<file path="src/rtl/dequ_extract_ctrl.sv">
// Bit-offset sequencer for the dequantizer barrel-shifter extractor: walks each packed line, resolves escapes.
// Optional build macro DEQU_PERF_CNT_EN adds escape / stall performance counters.
module dequ_extract_ctrl #(
    parameter int L2WIDTH = 512,
    parameter int WWIDTH  = 32,
    parameter int SWIDTH  = 5,
    parameter int OFFW    = 9,
    parameter int OWIDTH  = 16
) (
    input  logic               clk,
    input  logic               rst,
    input  logic               start,
    input  logic [SWIDTH-1:0]  cfg_code_width,
    input  logic [15:0]        cfg_num_codes,
    output logic               busy,
    output logic               done,
    input  logic [L2WIDTH-1:0] line_in,
    input  logic               line_valid,
    output logic               line_ready,
    output logic [L2WIDTH-1:0] shf_line,
    output logic [OFFW-1:0]    shf_acc_shift,
    output logic [SWIDTH-1:0]  shf_num_shift,
    input  logic [WWIDTH-1:0]  shf_bits,
    input  logic               shf_outlier,
    output logic [WWIDTH-1:0]  out_code,
    output logic               out_is_esc,
    output logic               out_valid,
    input  logic               out_ready,
    output logic [15:0]        perf_esc_cnt,
    output logic [15:0]        perf_stall_cnt,
    output logic [2:0]         dbg_state
);

    // Handshakes: a transfer happens on a rising edge where valid and ready are both 1;
    // valid never depends on ready, and payload is held stable while valid && !ready.
    typedef enum logic [2:0] {
        S_IDLE  = 3'd0,
        S_FETCH = 3'd1,
        S_CODE  = 3'd2,
        S_ESC   = 3'd3,
        S_DONE  = 3'd4
    } state_t;

    state_t             state_q, state_d;
    logic [SWIDTH-1:0]  cw_q, cw_d;
    logic [15:0]        codes_left_q, codes_left_d;
    logic [OFFW:0]      offset_q, offset_d;
    logic [L2WIDTH-1:0] line_q, line_d;
    logic               esc_pend_q, esc_pend_d;
    logic [WWIDTH-1:0]  out_code_q, out_code_d;
    logic               out_is_esc_q, out_is_esc_d;
    logic               out_valid_q, out_valid_d;
    logic               done_q, done_d;

    logic               slot_free;
    logic [OFFW+1:0]    code_end, esc_end;
    logic               code_over, esc_over;

    // One extra bit keeps the end-of-slice sums from wrapping.
    assign code_end  = {1'b0, offset_q} + (OFFW+2)'(cw_q);
    assign esc_end   = {1'b0, offset_q} + (OFFW+2)'(OWIDTH);
    assign code_over = code_end > (OFFW+2)'(L2WIDTH);
    assign esc_over  = esc_end > (OFFW+2)'(L2WIDTH);
    assign slot_free = !out_valid_q || out_ready;

    always_comb begin
        state_d       = state_q;
        cw_d          = cw_q;
        codes_left_d  = codes_left_q;
        offset_d      = offset_q;
        line_d        = line_q;
        esc_pend_d    = esc_pend_q;
        out_code_d    = out_code_q;
        out_is_esc_d  = out_is_esc_q;
        out_valid_d   = out_valid_q && !out_ready;
        done_d        = 1'b0;
        line_ready    = 1'b0;
        shf_num_shift = cw_q;
        case (state_q)
            S_IDLE: begin
                if (start) begin
                    cw_d         = (cfg_code_width == '0) ? SWIDTH'(1) : cfg_code_width;
                    codes_left_d = cfg_num_codes;
                    esc_pend_d   = 1'b0;
                    if (cfg_num_codes == 16'd0) done_d = 1'b1;
                    else                        state_d = S_FETCH;
                end
            end
            S_FETCH: begin
                line_ready = 1'b1;
                if (line_valid) begin
                    line_d   = line_in;
                    offset_d = '0;
                    state_d  = esc_pend_q ? S_ESC : S_CODE;
                end
            end
            S_CODE: begin
                if (code_over) begin
                    state_d = S_FETCH;
                end else if (slot_free) begin
                    offset_d = code_end[OFFW:0];
                    if (shf_outlier) begin
                        state_d = S_ESC;
                    end else begin
                        out_code_d   = shf_bits;
                        out_is_esc_d = 1'b0;
                        out_valid_d  = 1'b1;
                        codes_left_d = codes_left_q - 16'd1;
                        if (codes_left_q == 16'd1) state_d = S_DONE;
                    end
                end
            end
            S_ESC: begin
                // Width 0 makes the shifter return the raw unmasked window.
                shf_num_shift = '0;
                if (esc_over) begin
                    esc_pend_d = 1'b1;
                    state_d    = S_FETCH;
                end else if (slot_free) begin
                    out_code_d   = WWIDTH'(shf_bits[OWIDTH-1:0]);
                    out_is_esc_d = 1'b1;
                    out_valid_d  = 1'b1;
                    offset_d     = esc_end[OFFW:0];
                    codes_left_d = codes_left_q - 16'd1;
                    esc_pend_d   = 1'b0;
                    state_d      = (codes_left_q == 16'd1) ? S_DONE : S_CODE;
                end
            end
            S_DONE: begin
                if (slot_free) begin
                    done_d  = 1'b1;
                    state_d = S_IDLE;
                end
            end
            default: state_d = S_IDLE;
        endcase
    end

    always_ff @(posedge clk) begin
        if (rst) begin
            state_q      <= S_IDLE;
            cw_q         <= '0;
            codes_left_q <= '0;
            offset_q     <= '0;
            line_q       <= '0;
            esc_pend_q   <= 1'b0;
            out_code_q   <= '0;
            out_is_esc_q <= 1'b0;
            out_valid_q  <= 1'b0;
            done_q       <= 1'b0;
        end else begin
            state_q      <= state_d;
            cw_q         <= cw_d;
            codes_left_q <= codes_left_d;
            offset_q     <= offset_d;
            line_q       <= line_d;
            esc_pend_q   <= esc_pend_d;
            out_code_q   <= out_code_d;
            out_is_esc_q <= out_is_esc_d;
            out_valid_q  <= out_valid_d;
            done_q       <= done_d;
        end
    end

    assign busy          = (state_q != S_IDLE);
    assign done          = done_q;
    assign shf_line      = line_q;
    assign shf_acc_shift = offset_q[OFFW-1:0];
    assign out_code      = out_code_q;
    assign out_is_esc    = out_is_esc_q;
    assign out_valid     = out_valid_q;
    assign dbg_state     = state_q;

`ifdef DEQU_PERF_CNT_EN
    logic [15:0] perf_esc_q, perf_esc_d, perf_stall_q, perf_stall_d;
    logic        start_acc, esc_emit, stall;

    assign start_acc = (state_q == S_IDLE) && start;
    assign esc_emit  = (state_q == S_ESC) && !esc_over && slot_free;
    assign stall     = ((state_q == S_CODE) || (state_q == S_ESC)) && !slot_free;

    always_comb begin
        perf_esc_d   = perf_esc_q;
        perf_stall_d = perf_stall_q;
        if (start_acc) begin
            perf_esc_d   = '0;
            perf_stall_d = '0;
        end else begin
            if (esc_emit && (perf_esc_q != 16'hFFFF))  perf_esc_d   = perf_esc_q + 16'd1;
            if (stall && (perf_stall_q != 16'hFFFF))   perf_stall_d = perf_stall_q + 16'd1;
        end
    end

    always_ff @(posedge clk) begin
        if (rst) begin
            perf_esc_q   <= '0;
            perf_stall_q <= '0;
        end else begin
            perf_esc_q   <= perf_esc_d;
            perf_stall_q <= perf_stall_d;
        end
    end

    assign perf_esc_cnt   = perf_esc_q;
    assign perf_stall_cnt = perf_stall_q;
`else
    assign perf_esc_cnt   = '0;
    assign perf_stall_cnt = '0;
`endif

endmodule
</file>
<file path="config.mk">
export PLATFORM = ihp-sg13g2
export DESIGN_NAME = dequ_extract_ctrl
export DESIGN_NICKNAME = d
export VERILOG_FILES = /design/src/rtl/dequ_extract_ctrl.sv
export SDC_FILE = /design/constraint.sdc
export NUM_CORES = 1
export LEC_CHECK = 0
export BUFFER_PORTS_ARGS = -buffer_cell sg13g2_buf_2
export CORE_AREA = 20 20 375 378
export CTS_CLUSTER_SIZE = 6
export DETAILED_ROUTE_END_ITERATION = 10
export DIE_AREA = 0 0 395 398
export HOLD_SLACK_MARGIN = 0.08
export SLEW_MARGIN = 15
export SYNTH_ARGS = -nofsm -noshare
export SYNTH_HDL_FRONTEND = slang
export SYNTH_SLANG_ARGS = --single-unit
</file>
<file path="constraint.sdc">
create_clock -name clk -period 1.9 [get_ports clk]
set_input_delay 0.38 -clock clk [delete_from_list [all_inputs] [get_ports clk]]
set_output_delay 0.38 -clock clk [all_outputs]
set_load 0.02 [all_outputs]
</file>
## Word level (Yosys, flattened, before mapping)

Cells that the tools add are included.
W data, S select, Z words.

| cells by class | value |
|---|---|
| reductions and logical operators | 19 |
| order comparisons | 2 |
| equality and inequality tests | 17 |
| muxes and demuxes | 55 |
| add/subtract/negate cells | 3 |

Operators with widths:

| operator | number |
|---|---|
| $mux W32 | 5 |
| $mux W16 | 6 |
| $pmux W32 S2 | 1 |
| $mux W10 | 5 |
| $pmux W16 S3 | 1 |
| $mux W3 | 11 |
| $pmux W10 S3 | 1 |
| $gt A11 B10 Y1 const B | 2 |
| $mux W1 | 18 |
| $ne A2 B2 Y1 const B | 9 |
| $eq A16 B1 Y1 const B | 1 |
| $logic_not A16 Y1 | 1 |
| $sub A16 B1 Y16 const B | 1 |
| $pmux W3 S5 | 1 |
| $reduce_and A7 Y1 | 2 |
| $reduce_and A6 Y1 | 2 |
| $add A10 B5 Y11 | 1 |
| $add A10 B5 Y11 const B | 1 |
| $mux W5 | 2 |
| $reduce_bool A3 Y1 | 3 |
| $pmux W1 S2 | 4 |
| $eq A3 B2 Y1 const B | 2 |
| $ne A3 B3 Y1 const B | 2 |
| $logic_not A5 Y1 | 1 |
| other kinds (10) | 13 |

| word-level totals | value |
|---|---|
| input bits | 571 |
| bits in registers | 582 |
| word-level logic and storage cells | 106 |

## Depth between registers and ports, before layout

Gate-level depths: netlist (run 1).

| logic depth | value |
|---|---|
| word-level depth | 6 |
| depth in mapped cells | 14 |

## Least setup slack after synthesis (run 1)

OpenSTA, ideal clock, no wires.

| timing | value |
|---|---|
| path kind | register to register |
| from | register offset_q[8] |
| to | register codes_left_q[13] |
| setup slack | 0.223 ns |
| data arrival time | 1.555 ns |
| clock period less this slack | 1.677 ns |
| setup time | 0.122 ns |
| buffers on the path | 5 |
| cell stages (with the launch flop) | 14 |
| data required time | 1.778 ns |
| cells stage by stage | dfrbpq_1 > buf_8 > and4_2 > nor2b_2 > nand4_1 > and4_2 > a21o_1 > buf_8 > a22oi_1 > buf_8 > or3_2 > buf_8 > buf_16 > o21ai_1 |

| between the ends | value |
|---|---|
| longest elaborated chain between the ends | 4 |

RTL lines:

| item | RTL line | text |
|---|---|---|
| start, declared | 47 | `logic [OFFW:0] offset_q, offset_d;` |
| start signal, assigned | 155 | `offset_q <= offset_d;` |
| $add A10 B5 Y11, on equally long branches | 61, 60 |  |
| $gt A11 B10 Y1, on equally long branches | 63, 62 |  |
| $ne A2 B2 Y1 (no source line) | - |  |
| $reduce_and A7 Y1 (no source line) * | - |  |
| end signal, assigned | 154 | `codes_left_q <= codes_left_d;` |
| end, declared | 46 | `logic [15:0] codes_left_q, codes_left_d;` |

Mark *: on every way between the ends. The rest lies on a longest branch, timed or not.
A chain may end at the register's enable or synchronous reset.

## Worst setup path in the final report (run 1)

| timing | value |
|---|---|
| from | register offset_q[7] |
| to | register codes_left_q[8] |

The elaborated chain is that of the path after synthesis.

==> results by group, run 1 <==
Synthesis
  – Sequential share of the synthesized area: 60.4%
  – Cell taking the most area after synthesis: dfrbpq_1
  – Count leader, synth: nand2_1
  – Top post-synthesis cells by count: nand2_1 (1050), dfrbpq_1 (582), a21oi_1 (579)
  – Syn Area/Cell: 16.7 um^2
  – Seq cells post-synth: 582
  – Top-area cell type share of the netlist area: 60.4%
  – Post-Synthesis Cells: 2831
  – Distinct cell type count after synthesis: 38
  – Post-Syn Area: 47200 um^2
  – Area contributors post-synth: dfrbpq_1 (60%), nand2_1 (16%), a21oi_1 (11%)
  – Synth warn: 1
  – Most used DFF post-synth: dfrbpq_1

CTS
  – Root Driver: buf_16
  – CTS tree: built
  – # clock sinks: 582
  – Max H-tree Level: 4
  – Clock Path Buffers: 3
  – Skew-Pair Late Insertion Delay: 360 ps
  – Total CTS buffers: 114
  – Clk pin slew, worst setup/hold paths: 20 ps

Global route
  – Global-route wire length before repair: 220000 um
  – Initial antenna violation count: 1
  – Grt total ovfl: 0
  – Number of global-route vias before repair: 25900
  – Total GRT Usage: 12.7%
  – Largest net degree at the start of global routing: 17

Critical path
  – Crit path largest cell delay: 230 ps
  – CP Max Fanout: 8
  – Worst EP required: 2120 ps
  – Worst Setup End Kind: flop
  – CP cell instances: and4_2 > nor2b_2 > nand4_1 > and4_2 > a21o_2 > a22oi_1 > buf_2 > buf_2 > o21ai_1 > o21ai_1
  – Setup crit start kind: flop
  – Slowest cell on crit path: dfrbpq_1
  – CP top delay family: simple AND/OR/NAND/NOR gates
  – Critical path class: flop to flop
  – Critical Path AT: 1990 ps
  – Critical path buffer and inverter count: 2

Route
  – DRC viols: 0
  – Antenna Nets Post-Route: 0
  – Drt initial violations: 1550
  – Drt wl/cell: 33.3 um
  – Routed WL: 166000 um
  – Drt first pass iters: 5
  – DR vias/cell: 5.40
  – Vias: 26900

Timing
  – Actual slew at the worst max-slew pin: 353 ps
  – Final min period: 1770 ps
  – RSZ-0062 raised after global routing: false
  – Relative slew slack: 85.9%
  – Final Cycle Share: 93.2%
  – Setup tns final: 0 ps
  – Setup violations, final: 0
  – F_max: 0.565 GHz
  – Setup WS post-layout: 130 ps
  – Smallest hold slack: 198 ps
  – Max-fanout violation count: 1
  – Final Max Tran Viols: 0
  – Post-Route Skew: 14.4 ps
  – Final Hold Fails: 0

Floorplan
  – FP Rows: 94
  – # Taps: 0
  – # IOs: 1169
  – Initial Utilization: 37.4%
  – Die height: 398 um
  – Full die area: 157000 um^2
  – Core area: 126000 um^2
  – Die Wd: 395 um

Placement
  – # port buffers: 1136
  – Setup WS pre-CTS: -49.0 ps
  – Placed cell area: 62500 um^2
  – HPWL after DPL: 136000 um
  – Final GP Congestion: 0.674
  – Dpl cells: 4664

Finish
  – Ant diodes: 0
  – Final core occ: 56.7%
  – Non-filler cells, final: 4981
  – Filler cell count: 6729
  – Fin area: 71400 um^2
  – Share of cells above drive strength 1: 27.1%
  – Area Overhead vs Synth: 51.4%
  – Nets: 5539

Power
  – VDD IR max: 0.0355 V
  – Internal Power: 31.5 mW
  – PD cells: 577 nW/um^2
  – Switching share of power: 23.5%
  – Total power: 41.2 mW
  – Clock Power Share: 34.3%
  – Leakage: 3920 nW
  – Seq pwr share: 47.2%
  – Comb pwr share: 18.5%
  – Switching power: 9.70 mW

Run status
  – Failing checks: fanout limit
  – Outcome: complete, but fails checks

Run
  – Maxcap violations: 0

Worst hold path
  – Tightest Hold Check Type: input pin to flop
## final cells by class
cell class                 count  area (um^2)  share of cell area [%]
inverter                      19          103                   0.145
tie                          614         4460                    6.24
multi-input combinational   1949        16200                    22.6
sequential                   582        28500                    39.9
timing repair buffer        1688        16300                    22.9
clock buffer                 129         5850                    8.19
## worst reg2reg max path, stage delays in order (launching register included)
cell,delay (ps)
dfrbpq_1,230
and4_2,220
nor2b_2,120
nand4_1,180
and4_2,150
a21o_2,160
a22oi_1,150
buf_2,140
buf_2,140
o21ai_1,100
o21ai_1,50
## final timing paths
check / start / to / slack, ps / cells past startpoint
worst min register to register: shf_line[215] / shf_line[215] / 290 / 2
worst max register to register: offset_q[7] / codes_left_q[8] / 130 / 10
worst min-delay path: line_in[31] / shf_line[31] / 200 / 3
worst max-delay path: offset_q[7] / codes_left_q[8] / 130 / 10
## metal layers
| metal | global-route usage, % | up-vias | routed length [um] |
|---|---|---|---|
| Metal1 | - | 13400 | - |
| Metal2 | 30.0 | 12700 | 83800 |
| Metal3 | 21.2 | 786 | 76000 |
| Metal4 | 0.199 | 18 | 5840 |
| Metal5 | 0 | - | 185 |
## cells by family after synthesis
| logic type | synth area share (%) |
|---|---|
| and+or+nand+nor | 20.3 |
| buffers and inverters | 5.32 |
| xor gates and xnor gates | 0.215 |
| DFF | 60.4 |
| muxes | 0.615 |
| other | 0.0308 |
| AOI/OAI and AO/OA | 13.1 |
## power by group through the flow
| stage | clock [mW] | sequential (mW) | combinational [mW] |
|---|---|---|---|
| after global routing | 14.7 | 19.6 | 8.26 |
| final | 14.1 | 19.5 | 7.63 |
| after CTS | 14.2 | 19.5 | 7.26 |
| after detailed placement | 0 | 19.6 | 7.21 |
| after global placement | 0 | 19.5 | 7.18 |
| after floorplan | 0 | 20.2 | 3.32 |
## flip-flops by register name, indices dropped and copies added, names as in the netlist, 3 cells and up
signal,flops
shf_line,512
out_code,32
codes_left_q,16
offset_q,10
cw_q,5
dbg_state,3
## cell usage in the layout (no fill, tap or decap), types with 45 or more instances in the layout
| master | synthesis | layout |
|---|---|---|
| a21oi_1 | 579 | 579 |
| buf_1 | 248 | 305 |
| buf_16 | 2 | 129 |
| buf_2 | 9 | 1180 |
| dfrbpq_1 | 582 | 579 |
| dlygate4sd3_1 | 0 | 184 |
| nand2_1 | 1050 | 1050 |
| nor2_1 | 47 | 45 |
| nor2b_1 | 52 | 51 |
| o21ai_1 | 69 | 69 |
| tiehi | 1 | 582 |
## timing repair
| item | CTS | global route |
|---|---|---|
| endpoints found under the hold margin | 0 | 184 |
| pin swaps | 0 | 5 |
| resized for setup | 6 | 13 |
| setup buffers | 0 | 4 |
| hold buffers | 0 | 184 |
| endpoints found under the setup margin | 28 | 66 |
(Power assumes the default switching activity.)
==> inputs of run 2 (changes only) <==
--- a/config.mk
+++ b/config.mk
@@ -10,7 +10,9 @@
 export CTS_CLUSTER_SIZE = 6
 export DETAILED_ROUTE_END_ITERATION = 10
 export DIE_AREA = 0 0 395 398
-export HOLD_SLACK_MARGIN = 0.08
+export GPL_TIMING_DRIVEN = 0
+export HOLD_SLACK_MARGIN = 0.05
+export PLACE_DENSITY = 0.73
 export SLEW_MARGIN = 15
 export SYNTH_ARGS = -nofsm -noshare
 export SYNTH_HDL_FRONTEND = slang
==> run 2 against run 1 <==
  * The run still ends with fanout limit unresolved
  * Cell count down 0.96%
  * Design area down 2.2%
  * Wire length up 4.9%
  * Count of clock-buffer cells in the layout unchanged
  * Register-to-register slack worse by 70 ps
  * Critical path depth up 4
  * First-iteration DRC count up 22%
  * Sequential share of layout area up 0.90 points
  * Critical endpoint is now codes_left_q[13]
  * Largest power group unchanged
  * Highest routed layer unchanged
==> results by group, run 2 (synthesized netlist as in run 1, its figures left out) <==
Route
  – Drt first pass iters: 5 (unchanged)
  – Drt wl/cell: 35.2 um (+5.9%)
  – DR vias/cell: 5.45 (+0.97%)
  – DRT Metal2 WL: 88200 um (+5.3%)
  – Drt initial violations: 1887 (+22%)
  – Antenna Nets Post-Route: 0 (unchanged)
  – Top sig layer: Metal5
  – Vias: 26900 (-0.0074%)
  – DRC viols: 0 (unchanged)
  – Metal3 wire len: 76500 um (+0.69%)
  – Metal4 WL: 8930 um (+53%)
  – Routed WL: 174000 um (+4.9%)

Finish
  – Filler cell count: 6976 (+3.7%)
  – Most frequent cells in the layout: buf_2 (1180), nand2_1 (1039), tiehi (582), a21oi_1 (578), dfrbpq_1 (577)
  – Fin area: 69800 um^2 (-2.2%)
  – Commonest non-fill, non-tap cell in the layout: buf_2
  – Share of cells above drive strength 1: 28.1% (+1.0 points)
  – Nets: 5491 (-0.87%)
  – Ant diodes: 0 (unchanged)
  – Max reg flops: 512 (unchanged)
  – Multi-input logic area: 16200 um^2 (+0.26%)
  – Non-filler cells, final: 4933 (-0.96%)
  – Area Overhead vs Synth: 48.1%
  – Seq. cell area: 28500 um^2 (about the same)

Timing
  – Final min period: 1840 ps (+74.1 ps)
  – Final Hold Fails: 0 (unchanged)
  – Post-Route Skew: 7.95 ps (-6.48 ps)
  – Final Cycle Share: 97.1% (+3.9 points)
  – Setup violations, final: 0 (unchanged)
  – Actual slew at the worst max-slew pin: 385 ps (+31.3 ps)
  – Smallest hold slack: 197 ps (-1.93 ps)
  – F_max: 0.542 GHz (-4.0%)
  – RSZ-0062 raised after global routing: true
  – Max-fanout violation count: 1 (unchanged)
  – Final Max Tran Viols: 0 (unchanged)
  – Relative slew slack: 84.7% (-1.2 points)
  – Setup WS post-layout: 55.6 ps (-74.1 ps)

Worst hold path
  – WHS Endpoint: shf_line[46]
  – WHS Path Cells: 3 (unchanged)
  – Tightest Hold Check Type: input pin to flop
  – Hold wc startpoint: line_in[46]

Floorplan
  – Die height: 398 um (unchanged)
  – Initial Utilization: 37.4% (unchanged)
  – Die Wd: 395 um (unchanged)
  – Core area: 126000 um^2 (unchanged)
  – # Taps: 0 (unchanged)
  – FP Rows: 94 (unchanged)
  – # IOs: 1169 (unchanged)
  – Full die area: 157000 um^2 (unchanged)

Critical path
  – Worst Setup End Kind: flop
  – RR Endpoint: codes_left_q[13]
  – Worst EP required: 2120 ps (about the same)
  – Critical Path AT: 2060 ps (+70 ps)
  – Critical path class: flop to flop
  – Setup crit start kind: flop
  – R2R Setup Slk: 60 ps (-70 ps)
  – Worst flop-to-flop path startpoint: cw_q[1]
  – CP Max Fanout: 8 (unchanged)
  – Worst Reg-to-Reg Cells: 14 (+4)

Power
  – PD cells: 596 nW/um^2 (+3.2%)
  – Seq pwr share: 46.7% (-0.5 points)
  – Internal Power: 31.6 mW (+0.32%)
  – Clock Power Share: 34.1% (-0.2 points)
  – Leakage: 3960 nW (+0.93%)
  – Total power: 41.6 mW (+0.97%)
  – Switching power: 10.0 mW (+3.1%)
  – VDD IR max: 0.0230 V (-35%)
  – Comb pwr share: 19.2% (+0.7 points)
  – Switching share of power: 24.0% (+0.49 points)

Global route
  – Total GRT Usage: 13.7% (+1.1 points)
  – Global-route wire length before repair: 234000 um (+6.4%)
  – Number of global-route vias before repair: 26300 (+1.4%)
  – Initial antenna violation count: 1 (unchanged)
  – Largest net degree at the start of global routing: 17 (unchanged)
  – Grt total ovfl: 0 (unchanged)

Placement
  – HPWL after DPL: 147000 um (+8.3%)
  – Placed cell area: 63400 um^2 (+1.4%)
  – Setup WS pre-CTS: -710 ps (-661 ps)
  – # port buffers: 1134 (-0.18%)
  – Final GP Congestion: 0.654 (-2.9%)
  – Dpl cells: 4779 (+2.5%)

Run status
  – Outcome: complete, but fails checks
  – Failing checks: fanout limit

CTS
  – Total CTS buffers: 114 (unchanged)
  – Root Driver: buf_16
  – CTS tree: built
  – Max H-tree Level: 4 (unchanged)
  – Clk pin slew, worst setup/hold paths: 20 ps (about the same)
  – Skew-Pair Late Insertion Delay: 350 ps (about the same)
  – # clock sinks: 582 (unchanged)
  – Cts-stage hold buffer count: 0 (unchanged)
  – Clock Path Buffers: 3 (unchanged)

Run
  – Maxcap violations: 0 (unchanged)
[run 2: timing repair]
item / in CTS / in global routing
endpoints found under the hold margin: 0 / 0
setup endpoints to repair: 507 / 389
pin swaps: 27 / 22
resized for setup: 63 / 62
setup buffers: 21 / 15
[run 2: per-stage QoR]
stage	utilization, %	TNS (ps)
after floorplan	-	0
after global placement	49.1	-52900
after detailed placement	50.3	-142800
after CTS	55.2	-157
after global routing	55.4	-27.3
final	55.4	0
[run 2: how the worst max path moves through the flow]
stage	start	endpoint	slack [ps]	depth (start not counted)
6_report	cw_q[1]	codes_left_q[13]	60	14
5_1_grt	offset_q[1]	codes_left_q[13]	-20	14
4_1_cts	cw_q[1]	codes_left_q[13]	-50	17
3_5_place_dp	cw_q[1]	codes_left_q[13]	-710	18
3_3_place_gp	line_valid	shf_line[402]	-240	8
2_1_floorplan	offset_q[8]	codes_left_q[13]	220	13
[run 2: layout make-up]
| class | instances | area share [%] |
|---|---|---|
| plain buffers | 270 | 3.29 |
| clock buffers | 129 | 8.38 |
| inverters | 19 | 0.148 |
| multi-input cells | 1949 | 23.2 |
| flip-flops and latches | 582 | 40.8 |
| tie cells | 614 | 6.38 |
| repair buffers | 1370 | 17.8 |
[run 2: power groups by stage]
stage	Combinational, mW	Sequential [mW]	Clock, mW
floorplan	3.32	20.2	0
global placement	7.18	19.5	0
detailed placement	7.67	19.5	0
CTS	7.88	19.4	14.2
global route	8.64	19.5	14.7
finish	8.00	19.4	14.2
[run 2: metal layers]
metal	vias up	track usage, %
Metal1	13300	-
Metal2	12700	33.8
Metal3	901	21.6
Metal4	17	0.673
Metal5	-	0
[run 2: worst max-delay path, stage by stage (launching register included)]
cell and delay [ps]:
dfrbpq_2 210, buf_16 80, nor2_2 30, o21ai_1 130, buf_8 110, buf_16 70
nand4_1 140, nand4_1 100, a21o_2 150, a22oi_1 100, buf_8 110, or3_2 220
buf_16 100, buf_16 70, o21ai_1 90
==> inputs of run 3 (changes only) <==
--- a/config.mk
+++ b/config.mk
@@ -13,6 +13,7 @@
 export GPL_TIMING_DRIVEN = 0
 export HOLD_SLACK_MARGIN = 0.05
 export PLACE_DENSITY = 0.73
+export RECOVER_POWER = 100
 export SLEW_MARGIN = 15
 export SYNTH_ARGS = -nofsm -noshare
 export SYNTH_HDL_FRONTEND = slang
==> run 3 against run 2 <==
  * The flow still finishes with violations (fanout limit)
  * Combinational power shrank 3.7%
  * Sequential power about the same
  * Via count barely moved
  * Power fell by 0.77%
  * First-iteration DRC count increased by 9.5%
  * Cell count did not move
  * Wire length barely moved
  * Global-route usage is the same
  * Maximum frequency is 0.23% lower
  * Critical path type unchanged
  * Critical endpoint unchanged
  * Highest routed layer unchanged
==> results by group, run 3 (synthesized netlist as in run 1, its figures left out) <==
Power
  – Leakage: 3950 nW (-0.40%)
  – Switching power: 9.98 mW (-0.21%)
  – Internal Power: 31.3 mW (-0.95%)
  – Seq pwr share: 47.0% (+0.3 points)
  – PD cells: 600 nW/um^2 (+0.70%)
  – Switching share of power: 24.2% (+0.14 points)
  – Comb pwr share: 18.6% (-0.6 points)
  – Clock Power Share: 34.4% (+0.3 points)
  – VDD IR max: 0.0229 V (-0.57%)

Critical path
  – Setup crit start kind: flop
  – Critical Path AT: 2060 ps (about the same)
  – CP Max Fanout: 8 (unchanged)
  – Worst flop-to-flop path startpoint: cw_q[1]
  – Critical path class: flop to flop
  – RR Endpoint: codes_left_q[13]
  – Worst Setup End Kind: flop
  – Worst Reg-to-Reg Cells: 14 (unchanged)
  – Worst EP required: 2120 ps (about the same)
  – Crit path launch: cw_q[1]
  – R2R Setup Slk: 50 ps (about the same)

Worst hold path
  – WHS Endpoint: shf_line[46]
  – Hold wc startpoint: line_in[46]
  – Tightest Hold Check Type: input pin to flop
  – WHS Path Cells: 3 (unchanged)

Timing
  – F_max: 0.541 GHz (-0.23%)
  – Setup WS post-layout: 51.3 ps (-4.24 ps)
  – RSZ-0062 raised after global routing: true
  – Actual slew at the worst max-slew pin: 384 ps (-0.860 ps)
  – Final min period: 1850 ps (+4.24 ps)
  – Post-Route Skew: 7.83 ps (-0.113 ps)
  – Setup tns final: 0 ps (unchanged)
  – Setup violations, final: 0 (unchanged)
  – Final Cycle Share: 97.3% (+0.22 points)
  – Final Max Tran Viols: 0 (unchanged)
  – Relative slew slack: 84.7% (about the same)
  – Final Hold Fails: 0 (unchanged)
  – Max-fanout violation count: 1 (unchanged)

CTS
  – Total CTS buffers: 114 (unchanged)
  – Cts-stage hold buffer count: 0 (unchanged)
  – Root Driver: buf_16
  – Max H-tree Level: 4 (unchanged)
  – # clock sinks: 582 (unchanged)
  – CTS tree: built
  – Skew-Pair Late Insertion Delay: 350 ps (about the same)
  – Clk pin slew, worst setup/hold paths: 20 ps (about the same)
  – Clock Path Buffers: 3 (unchanged)

Route
  – Vias: 26900 (+0.097%)
  – Drt first pass iters: 5 (unchanged)
  – Routed WL: 174000 um (about the same)
  – DRC viols: 0 (unchanged)
  – DR vias/cell: 5.46 (about the same)
  – Metal4 WL: 9190 um (+2.9%)
  – DRT Metal2 WL: 87600 um (-0.68%)
  – Top sig layer: Metal5
  – Drt initial violations: 2066 (+9.5%)
  – Drt wl/cell: 35.2 um (about the same)
  – Metal3 wire len: 76800 um (+0.38%)
  – Antenna Nets Post-Route: 0 (unchanged)

Placement
  – Final GP Congestion: 0.654 (unchanged)
  – # port buffers: 1134 (unchanged)
  – HPWL after DPL: 147000 um (unchanged)
  – Setup WS pre-CTS: -710 ps (unchanged)

Finish
  – Ant diodes: 0 (unchanged)
  – Share of cells above drive strength 1: 16.7% (-11 points)
  – Area Overhead vs Synth: 45.9%
  – Most frequent cells in the layout: nand2_1 (1039), buf_1 (981), buf_2 (616), tiehi (582), a21oi_1 (578)
  – Seq. cell area: 28500 um^2 (unchanged)
  – Filler cell count: 7257 (+4.0%)
  – Max reg flops: 512 (unchanged)
  – Multi-input logic area: 16200 um^2 (unchanged)
  – Nets: 5491 (unchanged)
  – Commonest non-fill, non-tap cell in the layout: nand2_1

Global route
  – Initial antenna violation count: 1 (unchanged)
  – Global-route wire length before repair: 234000 um (unchanged)
  – Total GRT Usage: 13.7% (unchanged)
  – Grt total ovfl: 0 (unchanged)
  – Number of global-route vias before repair: 26300 (unchanged)
  – Largest net degree at the start of global routing: 17 (unchanged)

Floorplan
  – Die Wd: 395 um (unchanged)
  – FP Rows: 94 (unchanged)
  – Full die area: 157000 um^2 (unchanged)
  – Die height: 398 um (unchanged)
  – Initial Utilization: 37.4% (unchanged)
  – # Taps: 0 (unchanged)
  – Core area: 126000 um^2 (unchanged)
  – # IOs: 1169 (unchanged)

Run
  – Maxcap violations: 0 (unchanged)

Run status
  – Outcome: complete, but fails checks
  – Failing checks: fanout limit
-- run 3: how the worst max path moves through the flow --
stage,cells after the start,to,slack [ps]
2_1_floorplan,13,codes_left_q[13],220
3_3_place_gp,8,shf_line[402],-240
3_5_place_dp,18,codes_left_q[13],-710
4_1_cts,17,codes_left_q[13],-50
5_1_grt,14,codes_left_q[13],-20
6_report,14,codes_left_q[13],50
-- run 3: area by class of cell --
cell class                      count  share of cell area (%)
Tie cell                          614                    6.48
Clock buffer                      129                    8.50
Sequential cell                   582                    41.4
Timing Repair Buffer             1370                    16.5
Multi-Input combinational cell   1949                    23.5
Buffer                            270                    3.34
Inverter                           19                   0.150
-- run 3: critical path, cell delays in order (launching register included) --
cell,delay [ps]
dfrbpq_2,210
buf_16,80
nor2_2,30
o21ai_1,130
buf_8,110
buf_16,70
nand4_1,140
nand4_1,100
a21o_2,150
a22oi_1,100
buf_8,110
or3_2,220
buf_16,100
buf_16,70
o21ai_1,90
-- run 3: per-stage QoR --
step	cell area (um^2)	utilization, %	hold WS, ps	total power [mW]	cells
finish	68800	54.6	199	41.3	4933
global route	68800	54.6	107	42.6	4933
CTS	69600	55.2	108	41.5	4927
detailed placement	63400	50.3	286	27.2	4779
floorplan	51600	-	282	23.5	3443
global placement	61900	49.1	284	26.6	4577
-- run 3: per-layer routing --
layer	vias to the layer above	track usage, %
Metal3	892	21.6
Metal4	19	0.673
Metal5	-	0
Metal2	12700	33.8
Metal1	13300	-
-- run 3: repair_timing --
| item | 4_1_cts | 5_1_grt |
|---|---|---|
| pin swaps | 27 | 22 |
| resized for setup | 63 | 62 |
| setup endpoints to repair | 507 | 389 |
| setup buffers | 21 | 15 |
| endpoints found under the hold margin | 0 | 0 |
-- run 3: power by group through the flow --
stage | Sequential, mW | Clock, mW | Combinational [mW]
after detailed placement | 19.5 | 0 | 7.67
after global routing | 19.5 | 14.7 | 8.34
after global placement | 19.5 | 0 | 7.18
after CTS | 19.4 | 14.2 | 7.88
after floorplan | 20.2 | 0 | 3.32
final | 19.4 | 14.2 | 7.70
